===== src/rtl/daq_pkg.sv =====
// rtl/daq_pkg.sv - shared capture-state encodings and default frame geometry for the DAQ path
package daq_pkg;

    // One-hot capture state as seen by the DAQ sampler.
    localparam logic [2:0] DAQ_IDLE  = 3'b000;
    localparam logic [2:0] DAQ_FOT   = 3'b001;
    localparam logic [2:0] DAQ_WR_EN = 3'b010;
    localparam logic [2:0] DAQ_ROT   = 3'b100;

    typedef enum logic [2:0] {
        S_IDLE  = DAQ_IDLE,
        S_FOT   = DAQ_FOT,
        S_WR_EN = DAQ_WR_EN,
        S_ROT   = DAQ_ROT
    } daq_state_t;

    // Default sensor geometry.
    localparam int EXP_PIX_DEF   = 608;
    localparam int EXP_LINES_DEF = 608;

endpackage


===== src/rtl/daq_edge_det.sv =====
// rtl/daq_edge_det.sv - one-stage delay register with rise/fall pulses for a sync level input
module daq_edge_det #(
    // Delayed copy comes out of reset as if the input had been high, so a
    // level that is already high at reset release never looks like a rise.
    parameter logic RST_VAL = 1'b1
) (
    input  logic clk,
    input  logic rst,
    input  logic x,
    output logic rise,
    output logic fall
);
    logic x_d;

    // Delay the input by one clock for edge comparison.
    always_ff @(posedge clk or posedge rst) begin
        if (rst) x_d <= RST_VAL;
        else     x_d <= x;
    end

    assign rise = x & ~x_d;
    assign fall = ~x & x_d;
endmodule


===== src/rtl/daq_frame_ctrl.sv =====
// rtl/daq_frame_ctrl.sv - frame/line capture sequencer with pixel/line counting and size checks
module daq_frame_ctrl
    import daq_pkg::*;
#(
    parameter int PIX_W     = 12,
    parameter int LINE_W    = 11,
    parameter int FCNT_W    = 16,
    parameter int EXP_PIX   = EXP_PIX_DEF,
    parameter int EXP_LINES = EXP_LINES_DEF
) (
    input  logic              sys_clk,
    input  logic              sys_rst,
    input  logic              capture_en,
    input  logic              frame_vaild,
    input  logic              line_vaild,
    input  logic              err_clr,
    output logic [2:0]        state,
    output logic              frame_start,
    output logic              frame_done,
    output logic              line_done,
    output logic [PIX_W-1:0]  line_pix,
    output logic [LINE_W-1:0] line_cnt,
    output logic [FCNT_W-1:0] frame_cnt,
    output logic              err_line_len,
    output logic              err_frame_len
);
    logic fv_rise, fv_fall, lv_rise, lv_fall;

    daq_edge_det u_fv_edge (
        .clk  (sys_clk),
        .rst  (sys_rst),
        .x    (frame_vaild),
        .rise (fv_rise),
        .fall (fv_fall)
    );

    daq_edge_det u_lv_edge (
        .clk  (sys_clk),
        .rst  (sys_rst),
        .x    (line_vaild),
        .rise (lv_rise),
        .fall (lv_fall)
    );

    daq_state_t        state_q, state_nxt;
    logic [PIX_W-1:0]  pix_q, pix_nxt, pix_inc;
    logic [PIX_W-1:0]  line_pix_q, line_pix_nxt;
    logic [LINE_W-1:0] line_cnt_q, line_cnt_nxt, line_inc, lines_at_end;
    logic [FCNT_W-1:0] frame_cnt_q, frame_cnt_nxt;
    logic              fs_q, fs_nxt, fd_q, fd_nxt, ld_q, ld_nxt;
    logic              err_line_q, err_frame_q, set_line, set_frame;

    // State register.
    always_ff @(posedge sys_clk or posedge sys_rst) begin
        if (sys_rst) state_q <= S_IDLE;
        else         state_q <= state_nxt;
    end

    // Next state, counter updates and pulse/error-set decisions.
    always_comb begin
        state_nxt     = state_q;
        pix_nxt       = pix_q;
        line_pix_nxt  = line_pix_q;
        line_cnt_nxt  = line_cnt_q;
        frame_cnt_nxt = frame_cnt_q;
        fs_nxt        = 1'b0;
        fd_nxt        = 1'b0;
        ld_nxt        = 1'b0;
        set_line      = 1'b0;
        set_frame     = 1'b0;
        lines_at_end  = line_cnt_q;
        pix_inc       = (&pix_q) ? pix_q : pix_q + PIX_W'(1);
        line_inc      = (&line_cnt_q) ? line_cnt_q : line_cnt_q + LINE_W'(1);
        case (state_q)
            S_IDLE: begin
                if (fv_rise && capture_en) begin
                    state_nxt    = S_FOT;
                    fs_nxt       = 1'b1;
                    line_cnt_nxt = '0;
                end
            end
            S_FOT, S_ROT: begin
                // Frame end takes priority over a coincident line start.
                if (fv_fall) begin
                    state_nxt = S_IDLE;
                    fd_nxt    = 1'b1;
                end else if (lv_rise) begin
                    state_nxt = S_WR_EN;
                    pix_nxt   = '0;
                end
            end
            S_WR_EN: begin
                pix_nxt = pix_inc;
                // A frame end while a line is open also closes that line.
                if (lv_fall || fv_fall) begin
                    state_nxt    = S_ROT;
                    ld_nxt       = 1'b1;
                    line_pix_nxt = pix_inc;
                    line_cnt_nxt = line_inc;
                    lines_at_end = line_inc;
                    set_line     = (pix_inc != PIX_W'(EXP_PIX));
                end
                if (fv_fall) begin
                    state_nxt = S_IDLE;
                    fd_nxt    = 1'b1;
                end
            end
            default: state_nxt = S_IDLE;
        endcase
        if (fd_nxt) begin
            frame_cnt_nxt = frame_cnt_q + FCNT_W'(1);
            set_frame     = (lines_at_end != LINE_W'(EXP_LINES));
        end
    end

    // Registered outputs, counters and sticky errors (set beats clear).
    always_ff @(posedge sys_clk or posedge sys_rst) begin
        if (sys_rst) begin
            pix_q       <= '0;
            line_pix_q  <= '0;
            line_cnt_q  <= '0;
            frame_cnt_q <= '0;
            fs_q        <= 1'b0;
            fd_q        <= 1'b0;
            ld_q        <= 1'b0;
            err_line_q  <= 1'b0;
            err_frame_q <= 1'b0;
        end else begin
            pix_q       <= pix_nxt;
            line_pix_q  <= line_pix_nxt;
            line_cnt_q  <= line_cnt_nxt;
            frame_cnt_q <= frame_cnt_nxt;
            fs_q        <= fs_nxt;
            fd_q        <= fd_nxt;
            ld_q        <= ld_nxt;
            err_line_q  <= (err_line_q & ~err_clr) | set_line;
            err_frame_q <= (err_frame_q & ~err_clr) | set_frame;
        end
    end

    assign state         = state_q;
    assign frame_start   = fs_q;
    assign frame_done    = fd_q;
    assign line_done     = ld_q;
    assign line_pix      = line_pix_q;
    assign line_cnt      = line_cnt_q;
    assign frame_cnt     = frame_cnt_q;
    assign err_line_len  = err_line_q;
    assign err_frame_len = err_frame_q;
endmodule


===== config.mk =====
export PLATFORM = asap7
export DESIGN_NAME = daq_frame_ctrl
export DESIGN_NICKNAME = d
export VERILOG_FILES = /design/src/rtl/daq_pkg.sv /design/src/rtl/daq_edge_det.sv /design/src/rtl/daq_frame_ctrl.sv
export SDC_FILE = /design/constraint.sdc
export NUM_CORES = 1
export LEC_CHECK = 0
export ABC_AREA = 1
export BUFFER_PORTS_ARGS = -buffer_cell BUFx2_ASAP7_75t_R
export CORE_MARGIN = 1
export CORE_UTILIZATION = 63
export CORNER = TC
export CTS_BUF_LIST = BUFx8_ASAP7_75t_R
export DETAILED_ROUTE_END_ITERATION = 7
export GPL_ROUTABILITY_DRIVEN = 1
export PLACE_DENSITY_LB_ADDON = 0.1
export SYNTH_ARGS = -nofsm -noshare
export SYNTH_HDL_FRONTEND = slang
export SYNTH_SLANG_ARGS = --single-unit

===== constraint.sdc =====
# times in ps, capacitances in fF
create_clock -name sys_clk -period 455 [get_ports sys_clk]
set_clock_uncertainty 15 [all_clocks]
set_input_delay 22.75 -clock sys_clk [delete_from_list [all_inputs] [get_ports sys_clk]]
set_output_delay 22.75 -clock sys_clk [all_outputs]
set_load 2 [all_outputs]

==> results_dict.tcl, run 1 <==
set metrics [dict create \
    dr.max_layer_used "M5" \
    ys_types 35 \
    critPathMaxStageDelay_ps 71 \
    worstMarginPinSlew_ps 202 \
    firstDrtPassIters 2 \
    drt_iter0_markers 63 \
    synth_cells 382 \
    crit_arrival_ps 393 \
    yosysTopAreaCell "DFFASRHQNx1" \
    grt.overflow.total 0 \
    r2r_setup_slack_ps 81 \
    p_leak_uw 0.0466 \
    start_kind "flop" \
    clockBufferDepth 2 \
    power_per_cell_area_nw_per_um2 9220 \
    end_kind "flop" \
    design.portCount 53 \
    cts_hold_buf 10 \
    routed-wl-m4_um 111 \
    setup_viol 0 \
    fin_crit_ps 374 \
    whs_path_depth 3 \
    critical_path_required_ps 474 \
    cts_tree "built" \
    diodes 0 \
    synth.avg_cell_area_sq_um 0.138 \
    fmax_ghz 2.67 \
    slowest_stage "DFFASRHQNx1" \
    portBuffers 52 \
    drv_slew 0 \
    crit_type "reg2reg" \
    fin_crit_sh 0.822 \
    yosysWarningCount 1 \
    yosysMostFrequentCell "INVx1" \
    netlist_top_cells_count "INVx1 (67), DFFASRHQNx1 (61), NOR2x1 (47), NAND2x1 (35), AO21x1 (31)" \
    post-place-cells 554 \
    cts_sinks 61 \
    slew_headroom 0.368 \
    synth_area_leaders "DFFASRHQNx1 (44%), NOR2x1 (7.8%), NAND2x1 (5.8%), INVx1 (5.5%), AO21x1 (5.1%)" \
    cp_max_fo 18 \
    start_util 0.650 \
    clk_pin_slew_worst_paths_ps 14 \
    path_cells "INVx3 -> AND3x1 -> INVx2 -> AOI21x1 -> NAND2x1 -> OAI21x1 -> NOR2x1 -> NAND3x1 -> OAI21x1 -> NAND2x1" \
    grt_use_total 0.0954 \
    cts-buffers-inserted 9 \
    ir_drop_mv 3.16 \
    min_path_type "in2reg" \
    die_h_um 11.2 \
    hpwl_um 706 \
    hold_viol_final 0 \
    synth_flop_cell "DFFASRHQNx1" \
    yosysTopAreaCellShare 0.437 \
    die_area_sq_um 125 \
    grt_pass1_wl_um 1540 \
    drive_above_1_share 0.245 \
    insertion_delay_ps 52 \
    setup_tns_ps 0 \
    wl_per_cell_um 1.57 \
    cts_resized 0 \
    drt-total-wl_um 913 \
    fin_cells 580 \
    die_w_um 11.2 \
    rsz0062_at_grt "false" \
    crit_buf_inv 2 \
    cts_root_buf "BUFx8" \
    rr_worst_depth 10 \
    core_sq_um 81.3 \
    cts_setup_buffers 0 \
    place_congestion 0.536 \
    vias_per_cell 6.28 \
    synth_seq_cells 61 \
    vias 3642 \
    grt_pass1_vias 3421 \
    min-delay-start "capture_en" \
    r2r-start "state[1]" \
    status "finished clean" \
    std_cell_rows 33 \
    post_synth_instance_area_sq_um 52.9 \
    grt_max_degree 46 \
    drt-m2-wl_um 331 \
    area_growth_syn_to_layout_pct 19.6 \
    holdPathEnd "frame_start" \
    h-tree-depth 3 \
    r2r_end "err_frame_len" \
    nets 515 \
    drcViolationCount 0 \
    m3_length_um 448 \
    synth_seq_area_share 0.437 \
    max_cap_viol_count 0 \
    synthArstFlopShare 1.00 \
    ant_nets 0 \
    path_delay_family "simple AND/OR/NAND/NOR gates" \
]
==> power by group <==
| group | internal (uW) | switching (uW) |
|---|---|---|
| registers | 177 | 35.2 |
| clock network | 71.3 | 59.8 |
| logic | 97.9 | 142 |
==> layout make-up <==
type | count | area [sq um]
Clock inverter | 7 | 0.423
Timing Repair Buffer | 64 | 4.69
Tie cell | 61 | 2.67
Clock buffer | 9 | 1.57
Fill cell | 425 | 18.1
Sequential cell | 61 | 23.1
Multi-Input combinational cell | 239 | 25.5
Inverter | 73 | 3.31
Tap cell | 66 | 1.92
==> layer usage <==
layer  vias up  track usage
M7           -            0
M6           0            0
M5           0       0.0276
M4          31       0.0308
M3         254        0.193
M2        1952        0.217
M1        1405            -
==> through the flow <==
stage	power, uW	util	setup slack, ps	cell area (sq um)	hold slack (ps)
6_report	583	0.778	80.9	63.2	2.69
5_1_grt	604	0.778	70.6	63.2	1.79
4_1_cts	585	0.778	84.6	63.2	1.26
3_5_place_dp	453	0.744	86.0	60.5	19.7
3_3_place_gp	450	0.744	91.7	60.5	19.6
2_1_floorplan	406	-	135	55.5	-2.63
==> kinds of logic (layout without fill, tap and decap cells) <==
family	Yosys count	after routing	share of synthesized area
AND/OR/NAND/NOR	139	139	0.262
AO/OA/AOI/OAI	87	87	0.181
other	1	61	0.000827
flip-flops	61	61	0.437
buffers and inverters	81	153	0.0792
XOR/XNOR	13	13	0.0394
==> worst max path at each step <==
stage               endpoint  cells after the start      from  slack [ps]
2_1_floorplan   err_line_len                     11  pix_q[0]         135
3_3_place_gp   err_frame_len                     10  state[1]          92
3_5_place_dp   err_frame_len                     10  state[1]          86
4_1_cts        err_frame_len                     10  state[1]          85
5_1_grt        err_frame_len                     10  state[1]          71
6_report       err_frame_len                     10  state[1]          81
==> tightest hold or removal path, delay by kind of cell <==
| family | cells | cell delay, ps |
|---|---|---|
| and+or+nand+nor | 1 | 26 |
| buffers and inverters | 2 | 33 |
==> placed cells by master (no fill, tap or decap), types with 8 or more instances in the layout <==
master	n
DFFASRHQNx1	61
INVx2	8
TIEHIx1	61
NAND3x1	8
AND3x1	15
BUFx8	9
BUFx2	62
AO21x1	31
AND2x2	11
NOR2x1	47
OAI21x1	15
AOI21x1	20
OAI22x1	11
NAND2x1	35
XOR2x2	13
INVx1	69
==> state kept, by name, indices dropped and copies added, names as in the netlist <==
signal and cells:
u_fv_edge.x_d 1, frame_cnt 16, line_done 1, err_frame_len 1
line_pix 12, err_line_len 1, u_lv_edge.x_d 1, frame_start 1
state 3, line_cnt 11, pix_q 12, frame_done 1
(Power assumes the default switching activity.)
==> run 2, diff against run 1 <==
Settings changed: CORE_UTILIZATION 63 to 54.
Clock period 455 ps to 325 ps, I/O delays scaled along.
==> run 2 against run 1 <==
  * Clock power grew 47%
  * Wire length grew 5.7%
  * Die area grew 14%
  * Combinational power grew 52%
  * Sequential power grew 36%
  * Total power grew 45%
  * Sequential share of layout area shrank 1.2 points
  * Via count grew 3.4%
  * Largest cell class unchanged
  * Largest power group unchanged
==> results_dict.tcl, run 2 (synthesized netlist as in run 1, its figures left out) <==
set metrics [dict create \
    status "finished clean" \
    placed_cell_area_sq_um 62.4 \
    crit_arrival_ps 335 \
    ant_nets 0 \
    setup_viol 0 \
    cts_setup_buffers 0 \
    critPathMaxStageDelay_ps 70 \
    grt_pass1_vias 3561 \
    grt_max_degree 30 \
    m3_length_um 459 \
    drt-m2-wl_um 373 \
    comb_power_share 0.432 \
    fin_util 0.685 \
    start_util 0.553 \
    worstMarginPinSlew_ps 142 \
    cts_root_buf "BUFx8" \
    place_congestion 0.555 \
    rr_worst_depth 7 \
    pwr-share-seq 0.341 \
    grt_pass1_wl_um 1620 \
    grt_use_total 0.0893 \
    core_sq_um 95.5 \
    dp_slack_ps 1.21 \
    dr.max_layer_used "M5" \
    drt-total-wl_um 965 \
    switching_share 0.397 \
    setup_tns_ps 0 \
    ir_drop_mv 4.85 \
    routed-wl-m4_um 101 \
    cp_max_fo 8 \
    firstDrtPassIters 2 \
    hpwl_um 762 \
    crit_type "reg2reg" \
    critical_path_required_ps 345 \
    worst_slack_ps 10.2 \
    clockBufferDepth 2 \
    cts_tree "built" \
    die_h_um 11.9 \
    rsz0062_at_grt "false" \
    drv_slew 0 \
    final_cell_mix "INVx1 (67), BUFx2 (64), DFFASRHQNx1 (61), TIEHIx1 (61), NOR2x1 (47)" \
    fillers 548 \
    max_cap_viol_count 0 \
    vias 3767 \
    drcViolationCount 0 \
    p_int_uw 509 \
    drt_iter0_markers 84 \
    fin_area_sq_um 65.4 \
    h-tree-depth 3 \
    design.portCount 53 \
    diodes 0 \
    portBuffers 52 \
    p_sw_uw 336 \
    min_path_type "in2async" \
    pwr-share-clk 0.227 \
    power_uw 845 \
    nets 536 \
    hold_viol_final 0 \
    final_common_cell "INVx1" \
    grt.overflow.total 0 \
    end_kind "flop" \
    drive_above_1_share 0.280 \
    slew_headroom 0.556 \
    wl_per_cell_um 1.59 \
    path_cells "INVx3 -> AND3x2 -> OA21x2 -> AND2x4 -> AND3x4 -> NAND2x1 -> XOR2x2" \
    die_w_um 11.9 \
    clk_pin_slew_worst_paths_ps 14 \
    cts_sinks 61 \
    fin_crit_sh 0.969 \
    largest_register_ffs 16 \
    std_cell_rows 36 \
    die_area_sq_um 141 \
    area_growth_syn_to_layout_pct 23.7 \
    p_leak_uw 0.0506 \
    slowest_stage "DFFASRHQNx1" \
    fmax_ghz 3.18 \
    fin_crit_ps 315 \
    start_kind "flop" \
    cts-buffers-inserted 9 \
    power_per_cell_area_nw_per_um2 12900 \
    vias_per_cell 6.21 \
    insertion_delay_ps 52 \
]
[run 2: per-layer routing]
layer	vias to the layer above	track usage
M7	-	0
M4	31	0.0281
M2	2078	0.206
M5	0	0.0279
M6	0	0
M3	211	0.177
M1	1447	-
[run 2: timing repair]
| item | CTS | global route |
|---|---|---|
| gates cloned | 0 | 0 |
| gates resized for setup | 1 | 1 |
| hold buffers | 12 | 0 |
| hold endpoints to repair | 32 | 0 |
| setup endpoints to repair | 1 | 1 |
[run 2: worst paths after layout]
check | startpoint | end | slack [ps]
max reg2reg | state[1] | frame_cnt[11] | 10
max in group asynchronous | sys_rst | pix_q[4] | 185
min | sys_rst | line_pix[3] | 9
min in group sys_clk | line_vaild | u_lv_edge.x_d | 11
min reg2reg | pix_q[10] | pix_q[10] | 44
max | state[1] | frame_cnt[11] | 10
[run 2: final cells by class]
| cell class | instances | area [sq um] | area share |
|---|---|---|---|
| multi-input combinational | 239 | 25.5 | 0.390 |
| sequential | 61 | 23.1 | 0.353 |
| timing repair buffer | 85 | 6.56 | 0.100 |
| inverter | 73 | 3.32 | 0.0508 |
| tie | 61 | 2.67 | 0.0408 |
| tap | 72 | 2.10 | 0.0321 |
| clock buffer | 10 | 1.75 | 0.0267 |
| clock inverter | 6 | 0.365 | 0.00557 |
[run 2: critical path, delay by kind of cell (launching register included)]
kind	cells	cell delay, ps
buffers and inverters	1	19
AOI/OAI and AO/OA	1	43
DFF	1	70
xor gates and xnor gates	1	33
and+or+nand+nor	4	116
[run 2: power by group through the flow]
stage	registers [uW]	clock network [uW]	logic (uW)
6_report	288	192	365
5_1_grt	292	203	384
4_1_cts	289	196	367
3_5_place_dp	292	0	364
3_3_place_gp	291	0	360
2_1_floorplan	295	0	272
[run 2: per-stage QoR]
step / cells / hold slack (ps)
floorplan: 442 / -9.13
global placement: 579 / 13.3
detailed placement: 579 / 13.7
CTS: 607 / 9.08
global route: 607 / 9.96
finish: 607 / 9.16
==> run 3, diff against run 2 <==
Settings changed: CORE_UTILIZATION 54 to 53, CTS_BUF_LIST BUFx8_ASAP7_75t_R to BUFx16f_ASAP7_75t_R.
==> run 3 against run 2 <==
  * Global-route usage shrank 0.12 points
  * Design area is 2.2% higher
  * Register-to-register slack worse by 2 ps
  * Count of clock-buffer cells in the layout is 1 lower
  * Worst hold slack lost 8.0 ps
  * Sequential share of layout area shrank 0.77 points
  * Cell count unchanged
  * Non-clock buffer count unchanged
  * Via count down 0.40%
==> results_dict.tcl, run 3 (synthesized netlist as in run 1, its figures left out) <==
set metrics [dict create \
    cts-buffers-inserted 9 \
    fin_crit_ps 317 \
    clockBufferDepth 2 \
    drt-total-wl_um 1000 \
    clk_pin_slew_worst_paths_ps 11 \
    largest_register_ffs 16 \
    place_congestion 0.544 \
    fin_crit_sh 0.975 \
    insertion_delay_ps 47 \
    pwr-share-seq 0.296 \
    portBuffers 52 \
    area_growth_syn_to_layout_pct 26.5 \
    r2r_setup_slack_ps 8 \
    grt_pass1_wl_um 1690 \
    cts_root_buf "BUFx16f" \
    core_sq_um 96.6 \
    max_cap_viol_count 0 \
    cp_max_fo 19 \
    grt_pass1_vias 3507 \
    grt_max_degree 31 \
    crit_buf_inv 4 \
    critPathMaxStageDelay_ps 70 \
    nets 536 \
    wl_per_cell_um 1.65 \
    final_common_cell "INVx1" \
    hpwl_um 763 \
    start_util 0.547 \
    path_cells "INVx3 -> AND3x1 -> BUFx6f -> AND2x4 -> INVx1 -> BUFx6f -> NOR2x1 -> AO21x2" \
    routed-wl-m4_um 91 \
    design.portCount 53 \
    critical_path_required_ps 338 \
    grt_use_total 0.0882 \
    drt-m2-wl_um 397 \
    drive_above_1_share 0.282 \
    fmax_ghz 3.16 \
    die_w_um 12.0 \
    worstMarginPinSlew_ps 93.0 \
    crit_top_cell "BUFx6f" \
    ant_nets 0 \
    pwr-share-clk 0.326 \
    power_uw 975 \
    comb_power_share 0.378 \
    start_kind "flop" \
    cts_tree "built" \
    drcViolationCount 0 \
    p_int_uw 602 \
    firstDrtPassIters 2 \
    min_path_type "in2async" \
    setup_viol 0 \
    hold_viol_final 0 \
    std_cell_rows 36 \
    cts_setup_buffers 0 \
    slowest_stage "DFFASRHQNx1" \
    switching_share 0.383 \
    crit_type "reg2reg" \
    die_area_sq_um 144 \
    vias_per_cell 6.18 \
    diodes 0 \
    m3_length_um 490 \
    setup_tns_ps 0 \
    vias 3752 \
    h-tree-depth 3 \
    final_cell_mix "INVx1 (65), BUFx2 (63), DFFASRHQNx1 (61), TIEHIx1 (61), NOR2x1 (47)" \
    path_delay_family "buffers and inverters" \
    die_h_um 12.0 \
    cts_sinks 61 \
    p_leak_uw 0.0535 \
    ir_drop_mv 6.32 \
    end_kind "flop" \
    status "finished clean" \
    p_sw_uw 373 \
    power_per_cell_area_nw_per_um2 14600 \
    grt.overflow.total 0 \
    drv_slew 0 \
    rsz0062_at_grt "false" \
    slew_headroom 0.709 \
    drt_iter0_markers 80 \
    crit_arrival_ps 330 \
]
## run 3: changes by cell type in the layout (fill, tap and decap cells not counted), moves of 2 or more
cell / previous run / this run
BUFx16f: 0 / 9
BUFx8: 10 / 0
INVx1: 67 / 65
INVx5: 0 / 2
INVx6: 0 / 2
## run 3: power by group through the flow
stage | clock network (uW) | logic (uW) | registers (uW)
CTS | 320 | 369 | 289
global placement | 0 | 362 | 291
global route | 329 | 388 | 293
floorplan | 0 | 272 | 295
detailed placement | 0 | 366 | 292
finish | 318 | 368 | 289
## run 3: cell type report
cell class / count / area (sq um)
Clock buffer: 9 / 2.89
Clock inverter: 7 / 0.627
Fill cell: 539 / 29.7
Inverter: 73 / 3.32
Multi-Input combinational cell: 239 / 25.5
Sequential cell: 61 / 23.1
Tap cell: 72 / 2.10
Tie cell: 61 / 2.67
Timing Repair Buffer: 85 / 6.63
## run 3: path summary, 6_finish.rpt
kind | start | end | cells after the start
min in group sys_clk | capture_en | frame_start | 3
worst max register to register | state[1] | line_pix[8] | 8
worst max-delay path | state[1] | line_pix[8] | 8
worst min register to register | pix_q[10] | pix_q[10] | 1
max in group asynchronous | sys_rst | pix_q[0] | 5
worst min-delay path | sys_rst | line_cnt[5] | 4
## run 3: per-stage QoR
step                instance area (sq um)  instances  setup WS, ps   util  hold WS (ps)
floorplan                            55.5        442          5.21      -         -9.13
global placement                     62.5        580          18.5  0.648          13.3
detailed placement                   62.5        580          13.8  0.648          13.4
CTS                                  66.8        606          11.6  0.692        0.0773
global route                         66.9        607         0.856  0.692         0.837
finish                               66.9        607          8.11  0.692          1.16
## run 3: tightest hold or removal path, delay by kind of cell
family / cells / cell delay, ps
buffers and inverters: 4 / 72
## run 3: layer usage
layer | global-route usage | part of all wire
M2 | 0.217 | 0.40
M6 | 0 | 0
M7 | 0 | 0
M5 | 0.0222 | 0.023
M4 | 0.0198 | 0.091
M3 | 0.173 | 0.49
## run 3: timing repair
item / 4_1_cts / 5_1_grt
endpoints found under the hold margin: 14 / 1
setup endpoints to repair: 0 / 1
hold buffers: 10 / 1
resized for setup: 0 / 1
